==> src/rtl/hazard_ctrl_pkg.sv <==
// Shared definitions for the pipeline hazard controller: mult/div FSM encoding,
// default unit latencies and the hardwired zero register index.
package pipe_pkg;

  typedef enum logic {
    MD_RUN  = 1'b0,
    MD_BUSY = 1'b1
  } md_state_e;

  localparam int MULT_LAT_DEF = 4;
  localparam int DIV_LAT_DEF  = 32;

  localparam logic [4:0] REG_ZERO = 5'd0;

  function automatic int mdLatency(input logic isDiv, input int multLat, input int divLat);
    return isDiv ? divLat : multLat;
  endfunction

endpackage

==> src/rtl/hazard_ctrl_md_occupancy.sv <==
// Mult/div occupancy tracker: HI/LO is busy for a fixed latency after a start,
// with a done pulse in the final busy cycle and a sticky overlap error.
module md_occupancy
  import pipe_pkg::*;
#(
  parameter int MULT_LAT = MULT_LAT_DEF,
  parameter int DIV_LAT  = DIV_LAT_DEF,
  parameter int CNT_W    = 6
) (
  input  logic clk,
  input  logic rst,
  input  logic md_start_i,
  input  logic md_is_div_i,
  output logic md_busy_o,
  output logic md_done_o,
  output logic md_err_o
);

  md_state_e        state_q;
  logic [CNT_W-1:0] cnt_q;
  logic             done_q;
  logic             err_q;

  // done is registered one cycle early so it lines up with the cnt==0 busy cycle
  always_ff @(posedge clk) begin
    if (rst) begin
      state_q <= MD_RUN;
      cnt_q   <= '0;
      done_q  <= 1'b0;
      err_q   <= 1'b0;
    end else begin
      case (state_q)
        MD_RUN: begin
          done_q <= 1'b0;
          if (md_start_i) begin
            state_q <= MD_BUSY;
            cnt_q   <= CNT_W'(mdLatency(md_is_div_i, MULT_LAT, DIV_LAT) - 1);
          end
        end
        MD_BUSY: begin
          if (md_start_i) begin
            err_q <= 1'b1;
          end
          if (cnt_q == '0) begin
            state_q <= MD_RUN;
            done_q  <= 1'b0;
          end else begin
            cnt_q  <= cnt_q - CNT_W'(1);
            done_q <= (cnt_q == CNT_W'(1));
          end
        end
        default: begin
          state_q <= MD_RUN;
          done_q  <= 1'b0;
        end
      endcase
    end
  end

  assign md_busy_o = (state_q == MD_BUSY);
  assign md_done_o = done_q;
  assign md_err_o  = err_q;

endmodule

==> src/rtl/hazard_ctrl.sv <==
// Pipeline hazard controller: load-use and mult/div stalls, branch flush gating
// and a saturating stall-cycle performance counter.
module hazard_ctrl
  import pipe_pkg::*;
#(
  parameter int MULT_LAT = MULT_LAT_DEF,
  parameter int DIV_LAT  = DIV_LAT_DEF,
  parameter int CNT_W    = 6,
  parameter int PERF_W   = 16
) (
  input  logic              clk,
  input  logic              rst,
  input  logic [4:0]        rs_IFID,
  input  logic [4:0]        rt_IFID,
  input  logic              uses_rt_IFID,
  input  logic [4:0]        rt_IDEX,
  input  logic              MemRead_IDEX,
  input  logic              md_start_IDEX,
  input  logic              md_is_div,
  input  logic              md_use_IFID,
  input  logic              branch_taken,
  output logic              PCWrite,
  output logic              IFIDWrite,
  output logic              ctrl_bubble,
  output logic              IFID_flush,
  output logic              md_busy,
  output logic              md_done,
  output logic              md_err,
  output logic [PERF_W-1:0] stall_cnt
);

  logic              loadUse;
  logic              mdHazard;
  logic              stall;
  logic [PERF_W-1:0] stallCnt_q;
  logic [PERF_W-1:0] stallCnt_d;

  md_occupancy #(
    .MULT_LAT(MULT_LAT),
    .DIV_LAT (DIV_LAT),
    .CNT_W   (CNT_W)
  ) u_md_occupancy (
    .clk        (clk),
    .rst        (rst),
    .md_start_i (md_start_IDEX),
    .md_is_div_i(md_is_div),
    .md_busy_o  (md_busy),
    .md_done_o  (md_done),
    .md_err_o   (md_err)
  );

  // Reset forces the pipeline enables open so the datapath flushes cleanly
  always_comb begin
    loadUse  = MemRead_IDEX && (rt_IDEX != REG_ZERO) &&
               ((rt_IDEX == rs_IFID) || (uses_rt_IFID && (rt_IDEX == rt_IFID)));
    mdHazard = md_busy && md_use_IFID;
    stall    = !rst && (loadUse || mdHazard);

    PCWrite     = !stall;
    IFIDWrite   = !stall;
    ctrl_bubble = stall;
    IFID_flush  = !rst && branch_taken && !stall;

    stallCnt_d = stallCnt_q;
    if (stall && (stallCnt_q != '1)) begin
      stallCnt_d = stallCnt_q + PERF_W'(1);
    end
  end

  always_ff @(posedge clk) begin
    if (rst) begin
      stallCnt_q <= '0;
    end else begin
      stallCnt_q <= stallCnt_d;
    end
  end

  assign stall_cnt = stallCnt_q;

endmodule

==> config.mk <==
export PLATFORM = ihp-sg13g2
export DESIGN_NAME = hazard_ctrl
export DESIGN_NICKNAME = d
export VERILOG_FILES = /design/src/rtl/hazard_ctrl_pkg.sv /design/src/rtl/hazard_ctrl_md_occupancy.sv /design/src/rtl/hazard_ctrl.sv
export SDC_FILE = /design/constraint.sdc
export NUM_CORES = 1
export LEC_CHECK = 0
export BUFFER_PORTS_ARGS = -buffer_cell sg13g2_buf_2
export CORE_AREA = 24 24 102 105
export DETAILED_ROUTE_END_ITERATION = 8
export DIE_AREA = 0 0 126 129
export GPL_TIMING_DRIVEN = 0
export PLACE_DENSITY = 0.75
export RECOVER_POWER = 25
export SLEW_MARGIN = 10
export SYNTH_ARGS = -nofsm -noshare
export SYNTH_HDL_FRONTEND = slang
export SYNTH_SLANG_ARGS = --single-unit
==> constraint.sdc <==
create_clock -name clk -period 1.3 [get_ports clk]
set_input_delay 0.13 -clock clk [delete_from_list [all_inputs] [get_ports clk]]
set_output_delay 0.13 -clock clk [all_outputs]
set_load 0.01 [all_outputs]
==> metrics.yaml, run 1 <==
route:
  dr.pass1.iters: 4
  drcViolationCount: 0
  drt_iter0_markers: 117
  totalWireLength_um: 6420
  vias_per_cell: 5.45
  vias: 1564
  wl_metal4_um: 90
  wl_metal2_um: 3950
  wl_metal3_um: 2380
  antenna_left: 0
  wl_per_cell_um: 22.4
power:
  vdd_ir_drop_max_mv: 7.24
  finalPower_mw: 1.64
  clock_power_share_pct: 20.2
  swShare_pct: 18.2
  p_per_area_nw_per_um2: 415
  p_leak_nw: 143
  power_switching_mw: 0.297
  p_int_mw: 1.34
  p_comb_share_pct: 13.9
  seq_power_share_pct: 65.9
floorplanning:
  fp.dieW_um: 126
  core_area_um2: 5880
  tapCellCount: 0
  ios: 46
  rows: 20
  die-height_um: 129
  start_util_pct: 47.9
  die-area_um2: 16300
cts:
  clock_latency_ps: 200
  root_buffer: "buf_4"
  cts_hold_buf: 0
  clock-sinks: 25
  cts_buffers: 5
  cts_buffer_depth: 2
  tritoncts: "done"
  h-tree-depth: 2
  clk_pin_slew_ps: 50
worst_setup_path:
  critPathKind: "in2out"
  crit_required_ps: 1170
  r2r_slack_ps: 10
  critPathMaxFanout: 3
  slowest_stage: "nor4_2"
  start_kind: "input pin"
  cp_cell_sequence: "buf_16 > xor2_1 > nor4_2 > a22oi_1 > o21ai_1 > buf_2 > buf_8 > buf_16 > nand2b_1 > inv_1 > buf_2"
  max_stage_delay_ps: 160
  cp.arrival_ps: 1200
  end_kind: "output pin"
global_route:
  antenna_found_initial: 0
  grt_util_all_layers_pct: 5.08
  first_global_vias: 1489
  grt_max_degree: 9
  grt_pass1_wl_um: 9030
  overflow: 0
hold_path:
  min_path_type: "in2reg"
logic_synthesis:
  syn-instance-count: 181
  synthTopCellsByArea: "dfrbpq_1 (43%), nand3_1 (5.2%), nor2_1 (4.9%)"
  yosys.area.top_type_share_pct: 43.5
  syn_area_um2: 2820
  avgSynthCellArea_um2: 15.6
  seq_area_frac_synth_pct: 43.5
  synth.yosys.warnings: 1
  ys_seq_elements: 25
  yosysTopAreaCell: "dfrbpq_1"
  yosysUniqueCellTypes: 33
  synth_ff_type: "dfrbpq_1"
placed_design:
  finalWeightedCongestion: 0.494
  dp_cells: 255
  dp_hpwl_um: 4540
  portBuffers: 44
outcome:
  status: "finished with violations"
  violations: "setup timing"
timing:
  grt_setup_unrepaired: "yes"
  max_freq_ghz: 0.752
  finClkSkew_ps: 2.27
  drv_slew: 0
  drv_fanout: 0
  fin_crit_ps: 1330
  maxSlewHeadroom_pct: 90.5
  setup_viol: 3
  period_share_pct: 102
  finalHoldViolCount: 0
  final.setup.worst_slack_ps: -29.5
  tightest_slew_ps: 237
finish:
  layout.cells.most_common_list: "buf_2 (35), buf_1 (34), tiehi (25)"
  drive_above_1_share_pct: 24.7
  utilization_pct: 67.1
  layout_commonest_cell: "buf_2"
  stdcell_count: 287
  diodes: 0
  nets: 309
  area.growth.synth_to_final_pct: 40.1
flow_run:
  drv_cap: 0
[timing repair]
item / 4_1_cts / 5_1_grt
gates resized for setup: 8 / 23
endpoints found under the setup margin: 17 / 19
setup buffers: 6 / 20
pin swaps: 7 / 15
[cells by family after synthesis]
kind of cell | count (synthesis) | synth area share [%]
buf+inv | 23 | 6.06
other cells | 1 | 0.258
compound gates | 30 | 12.0
simple gates | 85 | 28.5
xor+xnor | 10 | 5.15
flops | 25 | 43.5
mux | 7 | 4.51
[worst max-delay path: cells and delay by family]
family / cells / cell delay (ps)
XOR/XNOR: 1 / 110
AND/OR/NAND/NOR: 2 / 250
buffers and inverters: 6 / 450
AO/OA/AOI/OAI: 2 / 240
[power by group through the flow]
stage | clock [mW] | combinational, mW | sequential, mW
2_1_floorplan | 0 | 0.107 | 1.09
3_3_place_gp | 0 | 0.166 | 1.09
3_5_place_dp | 0 | 0.173 | 1.09
4_1_cts | 0.341 | 0.188 | 1.08
5_1_grt | 0.371 | 0.250 | 1.08
6_report | 0.330 | 0.228 | 1.08
[final cells by class]
class	instances	area, µm²
fillers	312	1930
multi-input cells	132	1450
flip-flops and latches	25	1230
repair buffers	76	826
tie cells	25	181
plain buffers	8	99.8
clock buffers	5	72.6
inverters	13	70.8
clock inverters	3	16.3
[synthesized netlist by cell type, types with 6 or more instances]
| master | instances |
|---|---|
| a21oi_1 | 10 |
| a21o_1 | 10 |
| nand3_1 | 16 |
| xor2_1 | 9 |
| dfrbpq_1 | 25 |
| nor2_1 | 19 |
| buf_1 | 6 |
| mux2_1 | 7 |
| inv_1 | 13 |
| nor2b_1 | 9 |
| nor3_1 | 11 |
[worst paths after layout]
path / cells past startpoint / start / to
setup / recovery: 11 / rt_IFID[2] / ctrl_bubble
hold / removal: 3 / md_start_IDEX / u_md_occupancy.md_err_o
setup reg to reg: 8 / stall_cnt[1] / stall_cnt[8]
hold reg to reg: 2 / u_md_occupancy.md_err_o / u_md_occupancy.md_err_o
[through the flow]
| step | area [µm²] | hold slack, ps | setup WS [ps] | TNS (ps) |
|---|---|---|---|---|
| 3_5_place_dp | 3430 | 283 | -283 | -2970 |
| 3_3_place_gp | 3390 | 273 | -156 | -1340 |
| 6_report | 3950 | 143 | -29.5 | -47.6 |
| 2_1_floorplan | 2990 | 256 | 31.6 | 0 |
| 5_1_grt | 3950 | 145 | -101 | -673 |
| 4_1_cts | 3600 | 137 | 1.69 | 0 |
[registers in the layout (all words and copies together) (netlist names)]
register                  count
stall_cnt                    16
u_md_occupancy.cnt_q          6
u_md_occupancy.md_done_o      1
u_md_occupancy.md_err_o       1
u_md_occupancy.md_busy_o      1
[routing by layer]
layer | up-vias | share of wire, % | global-route usage, %
Metal1 | 837 | - | -
Metal2 | 700 | 61 | 13.5
Metal3 | 27 | 37 | 7.57
Metal4 | 0 | 1.4 | 0
Metal5 | - | 0 | 0
No activity file was read; power rests on OpenSTA's default activity.
==> run 2, diff against run 1 <==
--- a/config.mk
+++ b/config.mk
@@ -6,13 +6,16 @@
 export NUM_CORES = 1
 export LEC_CHECK = 0
 export BUFFER_PORTS_ARGS = -buffer_cell sg13g2_buf_2
-export CORE_AREA = 24 24 102 105
+export CORE_AREA = 24 24 101 104
+export CTS_BUF_LIST = sg13g2_buf_4 sg13g2_buf_8
+export CTS_CLUSTER_DIAMETER = 30
 export DETAILED_ROUTE_END_ITERATION = 8
-export DIE_AREA = 0 0 126 129
+export DIE_AREA = 0 0 125 128
 export GPL_TIMING_DRIVEN = 0
-export PLACE_DENSITY = 0.75
+export PLACE_DENSITY = 0.77
 export RECOVER_POWER = 25
 export SLEW_MARGIN = 10
 export SYNTH_ARGS = -nofsm -noshare
 export SYNTH_HDL_FRONTEND = slang
 export SYNTH_SLANG_ARGS = --single-unit
+export TNS_END_PERCENT = 20
==> run 2 against run 1 <==
  * The run still ends with setup timing unresolved
  * Utilization rose by 0.12 points
  * Die area fell by 1.6%
  * Maximum frequency decreased by 9.9%
  * Sequential power about the same
  * Clock skew is 1.3 ps higher
  * Clock power shrank 2%
  * Largest cell class unchanged
  * Worst setup slack got worse by 150 ps
  * Non-clock buffer count increased by 7
  * Register-to-register slack lost 60 ps
==> metrics.yaml, run 2 (synthesis results as in run 1) <==
finish:
  largest_reg_flops: 16  # unchanged
  drive_above_1_share_pct: 23.5  # -1.3 points
  diodes: 0  # unchanged
  num-fill-cells: 297  # -4.8%
  layout.cells.most_common_list: "buf_2 (42), buf_1 (39), tiehi (25)"
  regArea_um2: 1230  # unchanged
  stdcell_count: 294  # +2.4%
  layout_commonest_cell: "buf_2"
  multi_input_comb_area_um2: 1420  # -2.3%
  area.growth.synth_to_final_pct: 38.7
  nets: 316  # +2.3%
placed_design:
  portBuffers: 44  # unchanged
  dp_cells: 255  # unchanged
  finalWeightedCongestion: 0.481  # -2.6%
  dp_hpwl_um: 4610  # +1.7%
cts:
  clk_pin_slew_ps: 50  # about the same
  cts_buffer_depth: 2  # unchanged
  root_buffer: "buf_4"
  cts_buffers: 5  # unchanged
  clock-sinks: 25  # unchanged
  h-tree-depth: 2  # unchanged
  clock_latency_ps: 200  # about the same
  tritoncts: "done"
global_route:
  first_global_vias: 1461  # -1.9%
  overflow: 0  # unchanged
  antenna_found_initial: 0  # unchanged
  grt_pass1_wl_um: 9170  # +1.6%
  grt_util_all_layers_pct: 5.20  # +0.12 points
  grt_max_degree: 9  # unchanged
timing:
  fin_crit_ps: 1470  # +145 ps
  final.setup.worst_slack_ps: -175  # -145 ps
  finClkSkew_ps: 3.56  # +1.29 ps
  period_share_pct: 113  # +11 points
  max_freq_ghz: 0.678  # -9.9%
  drv_slew: 0  # unchanged
  holdWs_ps: 151  # +7.68 ps
  tightest_slew_ps: 222  # -15.4 ps
  maxSlewHeadroom_pct: 91.2  # +0.61 points
  setup_viol: 19  # +16
  finalHoldViolCount: 0  # unchanged
  drv_fanout: 0  # unchanged
  grt_setup_unrepaired: "yes"
floorplanning:
  die-area_um2: 16000  # -1.6%
  start_util_pct: 48.5  # +0.60 points
  fp.dieW_um: 125  # -0.79%
  die-height_um: 128  # -0.78%
  ios: 46  # unchanged
  core_area_um2: 5810  # -1.2%
  rows: 20  # unchanged
  tapCellCount: 0  # unchanged
worst_setup_path:
  max_stage_delay_ps: 160  # about the same
  critPathMaxFanout: 5  # +2
  crit_family: "buffers and inverters"
  critPathKind: "in2out"
  end_kind: "output pin"
  start_kind: "input pin"
  cp_cell_sequence: "buf_16 > xor2_1 > nor4_2 > a22oi_1 > buf_1 > o21ai_1 > buf_2 > buf_8 > buf_16 > nand2b_1 > buf_1 > buf_2"
  cp_num_buf_inv: 7  # +1
  slowest_stage: "nor4_2"
  crit_required_ps: 1170  # about the same
  cp.arrival_ps: 1340  # +140 ps
power:
  vdd_ir_drop_max_mv: 2.85  # -61%
  p_leak_nw: 142  # -1.2%
  p_comb_share_pct: 13.7  # -0.2 points
  p_per_area_nw_per_um2: 416  # +0.24%
  power_switching_mw: 0.292  # -1.8%
  swShare_pct: 18.0  # -0.18 points
  p_int_mw: 1.33  # -0.59%
  clock_power_share_pct: 19.8  # -0.4 points
  seq_power_share_pct: 66.5  # +0.6 points
route:
  dr.pass1.iters: 4  # unchanged
  drt_iter0_markers: 91  # -22%
  vias: 1585  # +1.3%
  wl_per_cell_um: 22.4  # +0.37%
  drcViolationCount: 0  # unchanged
  totalWireLength_um: 6600  # +2.8%
  vias_per_cell: 5.39  # -1.1%
  antenna_left: 0  # unchanged
hold_path:
  min_path_type: "in2reg"
flow_run:
  drv_cap: 0  # unchanged
outcome:
  violations: "setup timing"
  status: "finished with violations"
==> run 2: power groups by stage <==
| stage | Sequential (mW) | Clock [mW] | Combinational, mW |
|---|---|---|---|
| after global placement | 1.09 | 0 | 0.165 |
| after global routing | 1.08 | 0.367 | 0.243 |
| after detailed placement | 1.09 | 0 | 0.175 |
| after floorplan | 1.09 | 0 | 0.107 |
| final | 1.08 | 0.322 | 0.222 |
| after CTS | 1.08 | 0.335 | 0.190 |
==> run 2: worst min-delay path, cell delays in order <==
cell     delay (ps)
buf_2            70
a21oi_1          90
nor2_1           30
==> run 2: timing repair <==
| item | in CTS | in global routing |
|---|---|---|
| hold buffers | 0 | 0 |
| pin swaps | 4 | 15 |
| gates resized for setup | 9 | 17 |
| setup buffers | 14 | 20 |
| endpoints found under the setup margin | 18 | 19 |
==> run 2: final timing paths <==
kind,startpoint,to,slack (ps),cells after the start
max,rt_IFID[3],PCWrite,-170,12
min,md_start_IDEX,u_md_occupancy.md_err_o,150,3
max reg2reg,stall_cnt[0],stall_cnt[8],-50,8
min reg2reg,u_md_occupancy.md_err_o,u_md_occupancy.md_err_o,300,2
==> run 2: per-stage QoR <==
step           TNS, ps  util, %  worst slack [ps]  total power, mW  area [µm²]
2_1_floorplan        0        -              31.6             1.20        2990
6_report         -1210     67.3              -175             1.62        3900
5_1_grt          -2440     67.3              -222             1.69        3900
3_5_place_dp     -3040     59.1              -272             1.27        3430
3_3_place_gp     -1170     58.4              -127             1.26        3390
4_1_cts          -52.9     63.0             -33.9             1.60        3660
==> run 2: per-layer routing <==
metal   wire (µm)  share of wire [%]  global-route usage [%]  up-vias
Metal5         20               0.30                       0        -
Metal1          -                  -                       -      846
Metal2       4070                 62                    14.9      674
Metal3       2210                 33                    6.80       63
Metal4        302                4.6                   0.268        2
==> run 2: final cells by class <==
| type | count | share of cell area (%) |
|---|---|---|
| Timing Repair Buffer | 82 | 20.7 |
| Sequential cell | 25 | 31.5 |
| Inverter | 13 | 1.81 |
| Buffer | 9 | 2.74 |
| Multi-Input combinational cell | 132 | 36.3 |
| Tie cell | 25 | 4.65 |
| Clock inverter | 3 | 0.418 |
| Clock buffer | 5 | 1.86 |
==> run 3, diff against run 2 <==
--- a/config.mk
+++ b/config.mk
@@ -5,17 +5,18 @@
 export SDC_FILE = /design/constraint.sdc
 export NUM_CORES = 1
 export LEC_CHECK = 0
-export BUFFER_PORTS_ARGS = -buffer_cell sg13g2_buf_2
-export CORE_AREA = 24 24 101 104
+export CORE_AREA = 24 24 96 99
 export CTS_BUF_LIST = sg13g2_buf_4 sg13g2_buf_8
 export CTS_CLUSTER_DIAMETER = 30
 export DETAILED_ROUTE_END_ITERATION = 8
-export DIE_AREA = 0 0 125 128
+export DIE_AREA = 0 0 120 123
+export DONT_BUFFER_PORTS = 1
 export GPL_TIMING_DRIVEN = 0
-export PLACE_DENSITY = 0.77
+export PLACE_DENSITY = 0.78
 export RECOVER_POWER = 25
 export SLEW_MARGIN = 10
 export SYNTH_ARGS = -nofsm -noshare
 export SYNTH_HDL_FRONTEND = slang
+export SYNTH_HIERARCHICAL = 1
 export SYNTH_SLANG_ARGS = --single-unit
 export TNS_END_PERCENT = 20
==> run 3 against run 2 <==
  * The flow now finishes without violations
  * Critical path depth fell by 4
  * Cell area is 12% lower
  * Sequential power about the same
  * Global-route usage up 0.45 points
  * Cell count decreased by 16%
  * Clock-buffer cell count did not move
  * Area after synthesis rose by 3.3%
==> metrics.yaml, run 3 <==
finish:
  layout.cells.most_common_list: "tiehi (25), buf_1 (22), inv_1 (20)"
  design_area_um2: 3430  # -12%
  layout_commonest_cell: "tiehi"
  area.growth.synth_to_final_pct: 17.8
  largest_reg_flops: 16  # unchanged
  nets: 269  # -15%
  utilization_pct: 66.3  # -0.97 points
  diodes: 0  # unchanged
  drive_above_1_share_pct: 17.0  # -6.5 points
  num-fill-cells: 267  # -10%
global_route:
  grt_max_degree: 9  # unchanged
  first_global_vias: 1416  # -3.1%
  overflow: 0  # unchanged
  antenna_found_initial: 0  # unchanged
  grt_pass1_wl_um: 9260  # +0.95%
  grt_util_all_layers_pct: 5.65  # +0.45 points
placed_design:
  portBuffers: 0  # -100%
  dp_hpwl_um: 4750  # +2.9%
  placed_area_um2: 3130  # -8.9%
  finalWeightedCongestion: 0.635  # +32%
timing:
  drv_fanout: 0  # unchanged
  tightest_slew_ps: 252  # +30.3 ps
  finalHoldViolCount: 0  # unchanged
  period_share_pct: 99.7  # -14 points
  max_freq_ghz: 0.771  # +14%
  grt_setup_unrepaired: "yes"
  finClkSkew_ps: 1.63  # -1.93 ps
  maxSlewHeadroom_pct: 89.9  # -1.2 points
  fin_crit_ps: 1300  # -178 ps
  drv_slew: 0  # unchanged
  setup_viol: 0  # -19
floorplanning:
  rows: 19  # -5.0%
  start_util_pct: 56.2  # +7.7 points
  die-area_um2: 14800  # -7.8%
  fp.dieW_um: 120  # -4.0%
  core_area_um2: 5170  # -11%
  die-height_um: 123  # -3.9%
  ios: 46  # unchanged
  tapCellCount: 0  # unchanged
logic_synthesis:
  yosys.area.top_type_share_pct: 42.1  # -1.4 points
  yosysUniqueCellTypes: 34  # +3.0%
  synth-simple-area-share_pct: 28.7  # +0.15 points
  avgSynthCellArea_um2: 15.1  # -2.6%
  synth.yosys.warnings: 4  # +3
  synthTopCellsByArea: "dfrbpq_1 (42%), a21oi_1 (5.0%), xor2_1 (5.0%)"
  seq_area_frac_synth_pct: 42.1  # -1.4 points
  yosysTopAreaCell: "dfrbpq_1"
  syn_area_um2: 2910  # +3.3%
  synth_compound_area_share_pct: 13.9  # +1.9 points
  synth_xor_area_share_pct: 5.49  # +0.34 points
  synthMuxAreaShare_pct: 2.50  # -2.0 points
  syn-instance-count: 192  # +6.1%
  synth.most_common_cell: "dfrbpq_1"
  synth_ff_type: "dfrbpq_1"
  synthTopCellsByCount: "dfrbpq_1 (25), inv_1 (17), a21oi_1 (16)"
  synth_comb_area_leader: "simple AND/OR/NAND/NOR gates"
  ys_seq_elements: 25  # unchanged
route:
  wl_per_cell_um: 24.8  # +11%
  dr.pass1.iters: 4  # unchanged
  drt_iter0_markers: 112  # +23%
  antenna_left: 0  # unchanged
  vias: 1459  # -7.9%
  totalWireLength_um: 6130  # -7.0%
  vias_per_cell: 5.91  # +9.6%
  drcViolationCount: 0  # unchanged
cts:
  cts_buffer_depth: 2  # unchanged
  h-tree-depth: 2  # unchanged
  clock-sinks: 25  # unchanged
  clk_pin_slew_ps: 50  # about the same
  cts_buffers: 5  # unchanged
  cts_hold_buf: 0  # unchanged
  root_buffer: "buf_4"
  tritoncts: "done"
  clock_latency_ps: 200  # about the same
power:
  p_leak_nw: 122  # -14%
  p_per_area_nw_per_um2: 464  # +11%
  finalPower_mw: 1.59  # -2.1%
  vdd_ir_drop_max_mv: 3.31  # +16%
worst_setup_path:
  critPathMaxFanout: 6  # +1
  start_kind: "register"
  r2r_cells: 8  # unchanged
  critPathKind: "reg2reg"
  end_kind: "register"
  cp.arrival_ps: 1360  # +20 ps
  crit_required_ps: 1360  # +190 ps
  rr_startpoint: "stall_cnt[10]"
  timing.rr.end: "stall_cnt[6]"
  r2r_slack_ps: 3  # +50 ps
outcome:
  status: "complete, no violations"
hold_path:
  hp-start: "md_start_IDEX"
  hold_depth: 2  # -1
  min_path_type: "in2reg"
  whs_endpoint: "u_md_occupancy/md_err_o"
flow_run:
  drv_cap: 0  # unchanged
==> run 3: cells by family after synthesis <==
kind of cell    count (synthesis)
compound gates                 38
mux                             4
flops                          25
other cells                     2
xor+xnor                       11
simple gates                   85
buf+inv                        27
==> run 3: critical path, stage by stage, from the launching register on <==
cell      delay [ps]
dfrbpq_2         230
and3_2           150
nand4_1          130
buf_1            120
or3_1            170
buf_8             90
and2_1            90
a21o_1           120
a21oi_1           80
==> run 3: worst max path at each step <==
stage / cells past startpoint / start / slack [ps] / end
final: 8 / stall_cnt[10] / 3 / stall_cnt[6]
after global routing: 8 / stall_cnt[10] / -110 / stall_cnt[6]
after CTS: 9 / rt_IDEX[4] / 0.2 / PCWrite
after detailed placement: 9 / rt_IFID[2] / -180 / PCWrite
after global placement: 7 / stall_cnt[10] / -120 / stall_cnt[9]
after floorplan: 7 / stall_cnt[10] / 40 / stall_cnt[9]
==> run 3: stage by stage <==
| stage | cells | hold slack (ps) | setup slack (ps) | TNS (ps) |
|---|---|---|---|---|
| 2_1_floorplan | 215 | 256 | 44.8 | 0 |
| 5_1_grt | 247 | 68.4 | -107 | -514 |
| 3_3_place_gp | 215 | 264 | -120 | -517 |
| 4_1_cts | 235 | 64.3 | 0.192 | 0 |
| 6_report | 247 | 68.5 | 3.28 | 0 |
| 3_5_place_dp | 222 | 277 | -183 | -1650 |
==> run 3: repair_timing <==
item / 4_1_cts / 5_1_grt
setup endpoints to repair: 16 / 16
resized for setup: 17 / 8
setup buffers: 5 / 12
pin swaps: 5 / 9
==> run 3: final cells by class <==
cell class,count,area [µm²],share of cell area (%)
clock inverters,3,16.3,0.476
flip-flops and latches,25,1250,36.4
multi-input cells,138,1500,43.9
inverters,17,92.5,2.70
repair buffers,24,198,5.77
plain buffers,10,116,3.39
tie cells,25,181,5.29
clock buffers,5,72.6,2.12
==> run 3: layer usage <==
layer,vias up,wire length (µm),global-route usage [%]
Metal5,-,0,0
Metal1,771,-,-
Metal3,41,2560,8.78
Metal2,647,3390,14.3
Metal4,0,182,0
==> run 3: power breakdown <==
group	total [mW]	internal [mW]	switching [mW]
clock	0.319	0.149	0.169
combinational	0.175	0.0801	0.0945
sequential	1.10	1.07	0.0211
total	1.59	1.30	0.285
